`src/rtl/decode_pipe.sv`:
```
// Decode stage of a MIPS-style pipeline: fetch holding register, register file
// with write-through, operand forwarding, hazard detection, branch/jump resolution.
module decode_pipe #(
    parameter int DATA_W = 32,
    parameter int NREG   = 32,
    parameter int FWD_N  = 2,
    localparam int AW    = $clog2(NREG)
) (
    input  logic                    clk,
    input  logic                    rst_n,
    input  logic                    if_valid,
    output logic                    if_ready,
    input  logic [DATA_W-1:0]       if_pc4,
    input  logic [31:0]             if_instr,
    output logic                    ex_valid,
    input  logic                    ex_ready,
    output logic [DATA_W-1:0]       ex_rs_val,
    output logic [DATA_W-1:0]       ex_rt_val,
    output logic [DATA_W-1:0]       ex_imm,
    output logic [AW-1:0]           ex_rs,
    output logic [AW-1:0]           ex_rt,
    output logic [AW-1:0]           ex_rd,
    output logic [7:0]              ex_ctrl,
    output logic                    ex_syscall,
    input  logic                    wb_we,
    input  logic [AW-1:0]           wb_addr,
    input  logic [DATA_W-1:0]       wb_data,
    input  logic [FWD_N-1:0]        fwd_valid,
    input  logic [FWD_N*AW-1:0]     fwd_addr,
    input  logic [FWD_N*DATA_W-1:0] fwd_data,
    output logic                    redirect,
    output logic [DATA_W-1:0]       redirect_pc,
    output logic [15:0]             stall_cnt
);
    localparam logic [5:0] OP_R = 6'h00, OP_ADDI = 6'h08, OP_LW = 6'h23, OP_SW = 6'h2B;
    localparam logic [5:0] OP_BEQ = 6'h04, OP_BNE = 6'h05, OP_J = 6'h02, OP_JAL = 6'h03;
    localparam logic [5:0] F_ADD = 6'h20, F_SUB = 6'h22, F_AND = 6'h24, F_OR = 6'h25;
    localparam logic [5:0] F_SLT = 6'h2A, F_JR = 6'h08, F_SYS = 6'h0C;

    logic [31:0]       d_instr_r;
    logic [DATA_W-1:0] d_pc4_r;
    logic              d_valid_r;
    logic [DATA_W-1:0] rf_r [NREG];

    logic              ex_valid_r, ex_syscall_r;
    logic [DATA_W-1:0] ex_rs_val_r, ex_rt_val_r, ex_imm_r;
    logic [AW-1:0]     ex_rs_r, ex_rt_r, ex_rd_r;
    logic [7:0]        ex_ctrl_r;
    logic [15:0]       stall_cnt_r;

    logic [5:0]        op_s, funct_s;
    logic [AW-1:0]     rs_s, rt_s, rd_s, ex_dest_s;
    logic [DATA_W-1:0] imm_s, rs_val_s, rt_val_s, target_s, br_tgt_s, j_tgt_s;
    logic [7:0]        ctrl_s;
    logic              syscall_s, uses_rs_s, uses_rt_s, is_br_s, br_cmp_rt_s;
    logic              taken_s, is_jal_s, load_use_s, br_haz_s, hazard_s;
    logic              d_advance_s, redirect_s, if_ready_s;
    logic              unused_shamt_s;

    assign op_s     = d_instr_r[31:26];
    assign rs_s     = AW'(d_instr_r[25:21]);
    assign rt_s     = AW'(d_instr_r[20:16]);
    assign rd_s     = AW'(d_instr_r[15:11]);
    assign funct_s  = d_instr_r[5:0];
    assign imm_s    = {{(DATA_W-16){d_instr_r[15]}}, d_instr_r[15:0]};
    assign br_tgt_s = d_pc4_r + {imm_s[DATA_W-3:0], 2'b00};
    assign j_tgt_s  = {d_pc4_r[DATA_W-1:28], d_instr_r[25:0], 2'b00};
    assign unused_shamt_s = ^d_instr_r[10:6];

    // Operand select: lowest-index forward wins, then write-through, then register file
    always_comb begin
        rs_val_s = (wb_we && wb_addr == rs_s) ? wb_data : rf_r[rs_s];
        rt_val_s = (wb_we && wb_addr == rt_s) ? wb_data : rf_r[rt_s];
        for (int i = FWD_N - 1; i >= 0; i--) begin
            rs_val_s = (fwd_valid[i] && fwd_addr[i*AW +: AW] == rs_s) ? fwd_data[i*DATA_W +: DATA_W] : rs_val_s;
            rt_val_s = (fwd_valid[i] && fwd_addr[i*AW +: AW] == rt_s) ? fwd_data[i*DATA_W +: DATA_W] : rt_val_s;
        end
        rs_val_s = (rs_s == {AW{1'b0}}) ? {DATA_W{1'b0}} : rs_val_s;
        rt_val_s = (rt_s == {AW{1'b0}}) ? {DATA_W{1'b0}} : rt_val_s;
    end

    // Instruction decode and branch/jump resolution
    always_comb begin
        ctrl_s      = 8'd0;
        syscall_s   = 1'b0;
        uses_rs_s   = 1'b0;
        uses_rt_s   = 1'b0;
        is_br_s     = 1'b0;
        br_cmp_rt_s = 1'b0;
        taken_s     = 1'b0;
        is_jal_s    = 1'b0;
        target_s    = br_tgt_s;
        case (op_s)
            OP_R: begin
                uses_rs_s = 1'b1;
                uses_rt_s = 1'b1;
                case (funct_s)
                    F_ADD:   ctrl_s = 8'b1000_1010;
                    F_SUB:   ctrl_s = 8'b1000_1110;
                    F_AND:   ctrl_s = 8'b1000_1000;
                    F_OR:    ctrl_s = 8'b1000_1001;
                    F_SLT:   ctrl_s = 8'b1000_1111;
                    F_JR: begin
                        is_br_s  = 1'b1;
                        taken_s  = 1'b1;
                        target_s = rs_val_s;
                    end
                    F_SYS:   syscall_s = 1'b1;
                    default: ctrl_s = 8'd0;
                endcase
            end
            OP_ADDI: begin
                uses_rs_s = 1'b1;
                ctrl_s    = 8'b1001_0010;
            end
            OP_LW: begin
                uses_rs_s = 1'b1;
                ctrl_s    = 8'b1101_0010;
            end
            OP_SW: begin
                uses_rs_s = 1'b1;
                uses_rt_s = 1'b1;
                ctrl_s    = 8'b0011_0010;
            end
            OP_BEQ, OP_BNE: begin
                uses_rs_s   = 1'b1;
                uses_rt_s   = 1'b1;
                is_br_s     = 1'b1;
                br_cmp_rt_s = 1'b1;
                taken_s     = (rs_val_s == rt_val_s) ^ (op_s == OP_BNE);
            end
            OP_J: begin
                taken_s  = 1'b1;
                target_s = j_tgt_s;
            end
            OP_JAL: begin
                taken_s  = 1'b1;
                target_s = j_tgt_s;
                is_jal_s = 1'b1;
                ctrl_s   = 8'b1001_0010;
            end
            default: ctrl_s = 8'd0;
        endcase
    end

    assign ex_dest_s  = ex_ctrl_r[3] ? ex_rd_r : ex_rt_r;
    assign load_use_s = ex_valid_r && ex_ctrl_r[6] && (ex_rt_r != {AW{1'b0}}) &&
                        ((uses_rs_s && ex_rt_r == rs_s) || (uses_rt_s && ex_rt_r == rt_s));
    assign br_haz_s   = is_br_s && ex_valid_r && ex_ctrl_r[7] && (ex_dest_s != {AW{1'b0}}) &&
                        ((ex_dest_s == rs_s) || (br_cmp_rt_s && ex_dest_s == rt_s));
    assign hazard_s    = d_valid_r && (load_use_s || br_haz_s);
    assign d_advance_s = d_valid_r && !hazard_s && (!ex_valid_r || ex_ready);
    assign redirect_s  = d_advance_s && taken_s;
    assign if_ready_s  = !d_valid_r || d_advance_s;

    // Fetch holding register; a fetch landing in a redirect cycle is dropped
    always_ff @(posedge clk or negedge rst_n) begin
        if (!rst_n) begin
            d_valid_r <= 1'b0;
            d_instr_r <= 32'd0;
            d_pc4_r   <= {DATA_W{1'b0}};
        end else if (if_valid && if_ready_s && !redirect_s) begin
            d_valid_r <= 1'b1;
            d_instr_r <= if_instr;
            d_pc4_r   <= if_pc4;
        end else if (d_advance_s) begin
            d_valid_r <= 1'b0;
        end
    end

    // ID/EX slot: load decoded instruction, insert bubble, or hold under backpressure
    always_ff @(posedge clk or negedge rst_n) begin
        if (!rst_n) begin
            ex_valid_r   <= 1'b0;
            ex_syscall_r <= 1'b0;
            ex_ctrl_r    <= 8'd0;
            ex_rs_val_r  <= {DATA_W{1'b0}};
            ex_rt_val_r  <= {DATA_W{1'b0}};
            ex_imm_r     <= {DATA_W{1'b0}};
            ex_rs_r      <= {AW{1'b0}};
            ex_rt_r      <= {AW{1'b0}};
            ex_rd_r      <= {AW{1'b0}};
        end else if (d_advance_s) begin
            ex_valid_r   <= 1'b1;
            ex_syscall_r <= syscall_s;
            ex_ctrl_r    <= ctrl_s;
            ex_rs_val_r  <= is_jal_s ? d_pc4_r : rs_val_s;
            ex_rt_val_r  <= rt_val_s;
            ex_imm_r     <= is_jal_s ? {DATA_W{1'b0}} : imm_s;
            ex_rs_r      <= is_jal_s ? {AW{1'b0}} : rs_s;
            ex_rt_r      <= is_jal_s ? AW'(5'd31) : rt_s;
            ex_rd_r      <= is_jal_s ? AW'(5'd31) : rd_s;
        end else if (ex_ready || !ex_valid_r) begin
            ex_valid_r   <= 1'b0;
            ex_syscall_r <= 1'b0;
            ex_ctrl_r    <= 8'd0;
            ex_rs_val_r  <= {DATA_W{1'b0}};
            ex_rt_val_r  <= {DATA_W{1'b0}};
            ex_imm_r     <= {DATA_W{1'b0}};
            ex_rs_r      <= {AW{1'b0}};
            ex_rt_r      <= {AW{1'b0}};
            ex_rd_r      <= {AW{1'b0}};
        end
    end

    // Register file; register 0 is never written
    always_ff @(posedge clk or negedge rst_n) begin
        if (!rst_n) begin
            for (int i = 0; i < NREG; i++) rf_r[i] <= {DATA_W{1'b0}};
        end else if (wb_we && wb_addr != {AW{1'b0}}) begin
            rf_r[wb_addr] <= wb_data;
        end
    end

    // Saturating stall-cycle counter
    always_ff @(posedge clk or negedge rst_n) begin
        if (!rst_n) begin
            stall_cnt_r <= 16'd0;
        end else if (hazard_s && stall_cnt_r != 16'hFFFF) begin
            stall_cnt_r <= stall_cnt_r + 16'd1;
        end
    end

    assign if_ready    = if_ready_s;
    assign ex_valid    = ex_valid_r;
    assign ex_syscall  = ex_syscall_r;
    assign ex_ctrl     = ex_ctrl_r;
    assign ex_rs_val   = ex_rs_val_r;
    assign ex_rt_val   = ex_rt_val_r;
    assign ex_imm      = ex_imm_r;
    assign ex_rs       = ex_rs_r;
    assign ex_rt       = ex_rt_r;
    assign ex_rd       = ex_rd_r;
    assign redirect    = redirect_s;
    assign redirect_pc = target_s;
    assign stall_cnt   = stall_cnt_r;
endmodule

```
`config.mk`:
```
export PLATFORM = ihp-sg13g2
export DESIGN_NAME = decode_pipe
export DESIGN_NICKNAME = d
export VERILOG_FILES = /design/src/rtl/decode_pipe.sv
export SDC_FILE = /design/constraint.sdc
export NUM_CORES = 2
export LEC_CHECK = 0
export ABC_AREA = 1
export BUFFER_PORTS_ARGS = -buffer_cell sg13g2_buf_2
export CAP_MARGIN = 25
export CORE_ASPECT_RATIO = 2
export CORE_MARGIN = 20
export CORE_UTILIZATION = 24
export DETAILED_ROUTE_END_ITERATION = 12
export MAX_ROUTING_LAYER = Metal4
export SLEW_MARGIN = 10
export SYNTH_ARGS = -nofsm -noshare
export SYNTH_HDL_FRONTEND = slang
export SYNTH_SLANG_ARGS = --single-unit
```
`constraint.sdc`:
```
create_clock -name clk -period 3.4 [get_ports clk]
set_clock_uncertainty 0.2 [all_clocks]
set_input_delay 0.51 -clock clk [delete_from_list [all_inputs] [get_ports clk]]
set_output_delay 0.51 -clock clk [all_outputs]
set_load 0.01 [all_outputs]
```
==> flow_metrics.tcl <==
set metrics [dict create \
    synth.top_cell.area_share_pct 45.4 \
    num_rows 271 \
    yosysSeqAreaShare_pct 45.4 \
    syn_area_um2 127000 \
    startpoint_type "register" \
    vias 79700 \
    clock.fmax_mhz 248 \
    required_ps 3500 \
    cts_root_buf "buf_16" \
    syn-num-nets 8864 \
    path_delay_family "buffers and inverters" \
    drt-metal2-wl_um 211000 \
    internal-power_mw 44.3 \
    r2r_setup_slack_ps -630 \
    grt_max_degree 9 \
    worstPathMaxFanout 8 \
    finalPower_mw 69.1 \
    synth_area_leaders "dfrbpq_1 45%, o21ai_1 12%, nand2_1 11%" \
    htreeDepth 5 \
    drive_gt1_share_pct 17.0 \
    drt-total-wl_um 459000 \
    path_depth 40 \
    ys_types 36 \
    worst_pin_slew_ps 707 \
    worstHoldStart "rf_r[336]$_DFFE_PN0P_" \
    worstRegToRegCells 40 \
    drv_cap 0 \
    grt_usage_pct 13.1 \
    taps 0 \
    power_frac_comb_pct 45.3 \
    finalSetupTns_ps -17820 \
    synth.top_cells.by_count "1888 x nand2_1, 1732 x o21ai_1, 1178 x dfrbpq_1" \
    min_to "rf_r[336]$_DFFE_PN0P_" \
    pwr-share-seq_pct 35.4 \
    path_class "register to register" \
    worstReg2RegEnd "ex_rt_val[4]$_DFFE_PN0P_" \
    synthCells 8682 \
    hold_path_depth 2 \
    cp.arrival_ps 4130 \
    ys.warnings.count 1 \
    wl_per_cell_um 43.5 \
    post-route-period-util_pct 118 \
    timing.final.crit_period_ps 4030 \
    synth_flop_cell "dfrbpq_1" \
    slew_headroom_pct 71.8 \
    hpwlAfterDp_um 368000 \
    clock_path_buffers 4 \
    ys_ff_latch 1178 \
    cts_tree "built" \
    fillers 35200 \
    io_pins 353 \
    clock_latency_ps 430 \
    drv_fanout 2 \
    grt_pass1_vias 69700 \
    grt-ovfl-total 0 \
    cts_buffers 189 \
    die_w_um 555 \
    via_per_inst 7.55 \
    die_h_um 1070 \
    synth_most_common_cell "nand2_1" \
    antenna_found_initial 17 \
    status "finished with violations" \
    start_util_pct 24.1 \
    gp_congestion 0.798 \
    path_common_cell "buf_1" \
    p_per_area_nw_per_um2 450 \
    fp.coreArea_um2 527000 \
    portBuffers 352 \
    die_area_um2 593000 \
    cts.sinks 1178 \
    fin_ws_ps -627 \
    switching_power_mw 24.8 \
    clk_pin_slew_ps 30 \
    setup_viol 75 \
    cp_slowest_cell "nand3_1" \
    violations "max-fanout violations, negative setup slack" \
    end_kind "register" \
    drt_pass1_iterations 6 \
    hold_viol 0 \
    nets 10700 \
    routed-wl-metal3_um 169000 \
    hp-class "register to register" \
    crit_buf_inv 31 \
    grt_first_pass_wirelength_um 626000 \
    metal4_length_um 79500 \
    area_delta_synth_final_pct 20.8 \
    postRouteAntennaNets 0 \
    drc_errors 0 \
    ir_worst_vdd_v 0.0152 \
    highest_layer "Metal4" \
    crit-reg2reg-launch "d_instr_r[18]$_DFFE_PN0P_" \
    rsz0062_at_grt "yes" \
    pwr-share-clk_pct 19.3 \
    drv_slew 0 \
    syn_avg_cell_area_um2 14.6 \
    slowest_delay_ps 320 \
    p_leak_nw 24400 \
    switching_share_pct 35.9 \
    drt_iter0_drc 9256 \
    synth_top_area_cell "dfrbpq_1" \
]
==> power groups by stage <==
stage                     Sequential (mW)  Clock [mW]  Combinational (mW)
after detailed placement             24.5           0                26.9
after global routing                 24.6        13.7                33.2
final                                24.5        13.3                31.3
after global placement               24.5           0                26.7
after floorplan                      23.8           0                15.8
after CTS                            24.4        13.2                28.4
==> how the worst max path moves through the flow <==
| stage | to | slack [ps] | startpoint |
|---|---|---|---|
| finish | ex_rt_val[4]$_DFFE_PN0P_ | -630 | d_instr_r[18]$_DFFE_PN0P_ |
| global route | redirect | -850 | d_instr_r[18]$_DFFE_PN0P_ |
| CTS | redirect | -610 | d_instr_r[18]$_DFFE_PN0P_ |
| detailed placement | d_pc4_r[26]$_DFFE_PN0P_ | -460 | d_instr_r[22]$_DFFE_PN0P_ |
| global placement | d_instr_r[13]$_DFFE_PN0P_ | -420 | wb_addr[0] |
| floorplan | redirect | 380 | wb_addr[2] |
==> worst min-delay path: cells and delay by family, from the launching register on <==
kind / cells / cell delay [ps]
AO/OA/AOI/OAI: 1 / 40
flip-flops: 1 / 170
AND/OR/NAND/NOR: 1 / 40
==> repair_timing <==
item                                    in CTS  in global routing
hold buffers                                66                  0
setup buffers                              190                 86
resized for setup                          218                434
pin swaps                                   77                156
endpoints found under the hold margin       70                  0
endpoints found under the setup margin      99                101
==> metal layers <==
metal   vias to the layer above  track usage (%)
Metal1                    34300                -
Metal2                    38600             24.8
Metal3                     6852             12.2
Metal4                        0             2.55
Metal5                        -                -
==> placed cells by master (no fill, tap or decap), types with 268 or more instances in the layout <==
cell type,n
dfrbpq_1,1165
inv_1,464
buf_2,675
buf_8,268
a21oi_1,895
nand2_1,1730
nand3_1,602
o21ai_1,1732
buf_16,285
buf_1,1284
a22oi_1,321
==> sequential cells by signal (all words and copies together), names as in the netlist, 5 cells and up <==
register / count
ex_rs_val: 32
d_pc4_r: 32
stall_cnt: 16
ex_rd: 5
ex_ctrl: 8
ex_imm: 16
ex_rt: 5
d_instr_r: 32
ex_rt_val: 32
rf_r: 992
ex_rs: 5
==> through the flow <==
step                hold slack, ps  instances  util, %  cell area, um^2  worst slack, ps
floorplan                     67.9       8682        -           127000              381
global placement              76.5      10100     26.1           138000             -416
detailed placement            80.6      10100     26.1           138000             -461
CTS                           13.8      10500     28.5           150000             -611
global route                  15.9      10600     29.1           154000             -854
finish                        84.2      10600     29.1           154000             -627
==> kinds of logic after synthesis <==
kind of cell	Yosys count	synth area share, %
AOI/OAI and AO/OA	3130	23.3
buffers and inverters	1391	12.3
DFF	1178	45.4
and+or+nand+nor	2904	18.1
xor gates and xnor gates	79	0.902
==> area by class of cell <==
class | count | area (um^2) | share of cell area [%]
sequential | 1178 | 57700 | 37.6
clock inverter | 2 | 18.1 | 0.0118
clock buffer | 201 | 9120 | 5.94
antenna | 18 | 98.0 | 0.0638
inverter | 517 | 3080 | 2.01
multi-input combinational | 6113 | 54700 | 35.6
timing repair buffer | 2530 | 28900 | 18.8
Power figures use the tool's default switching activity.
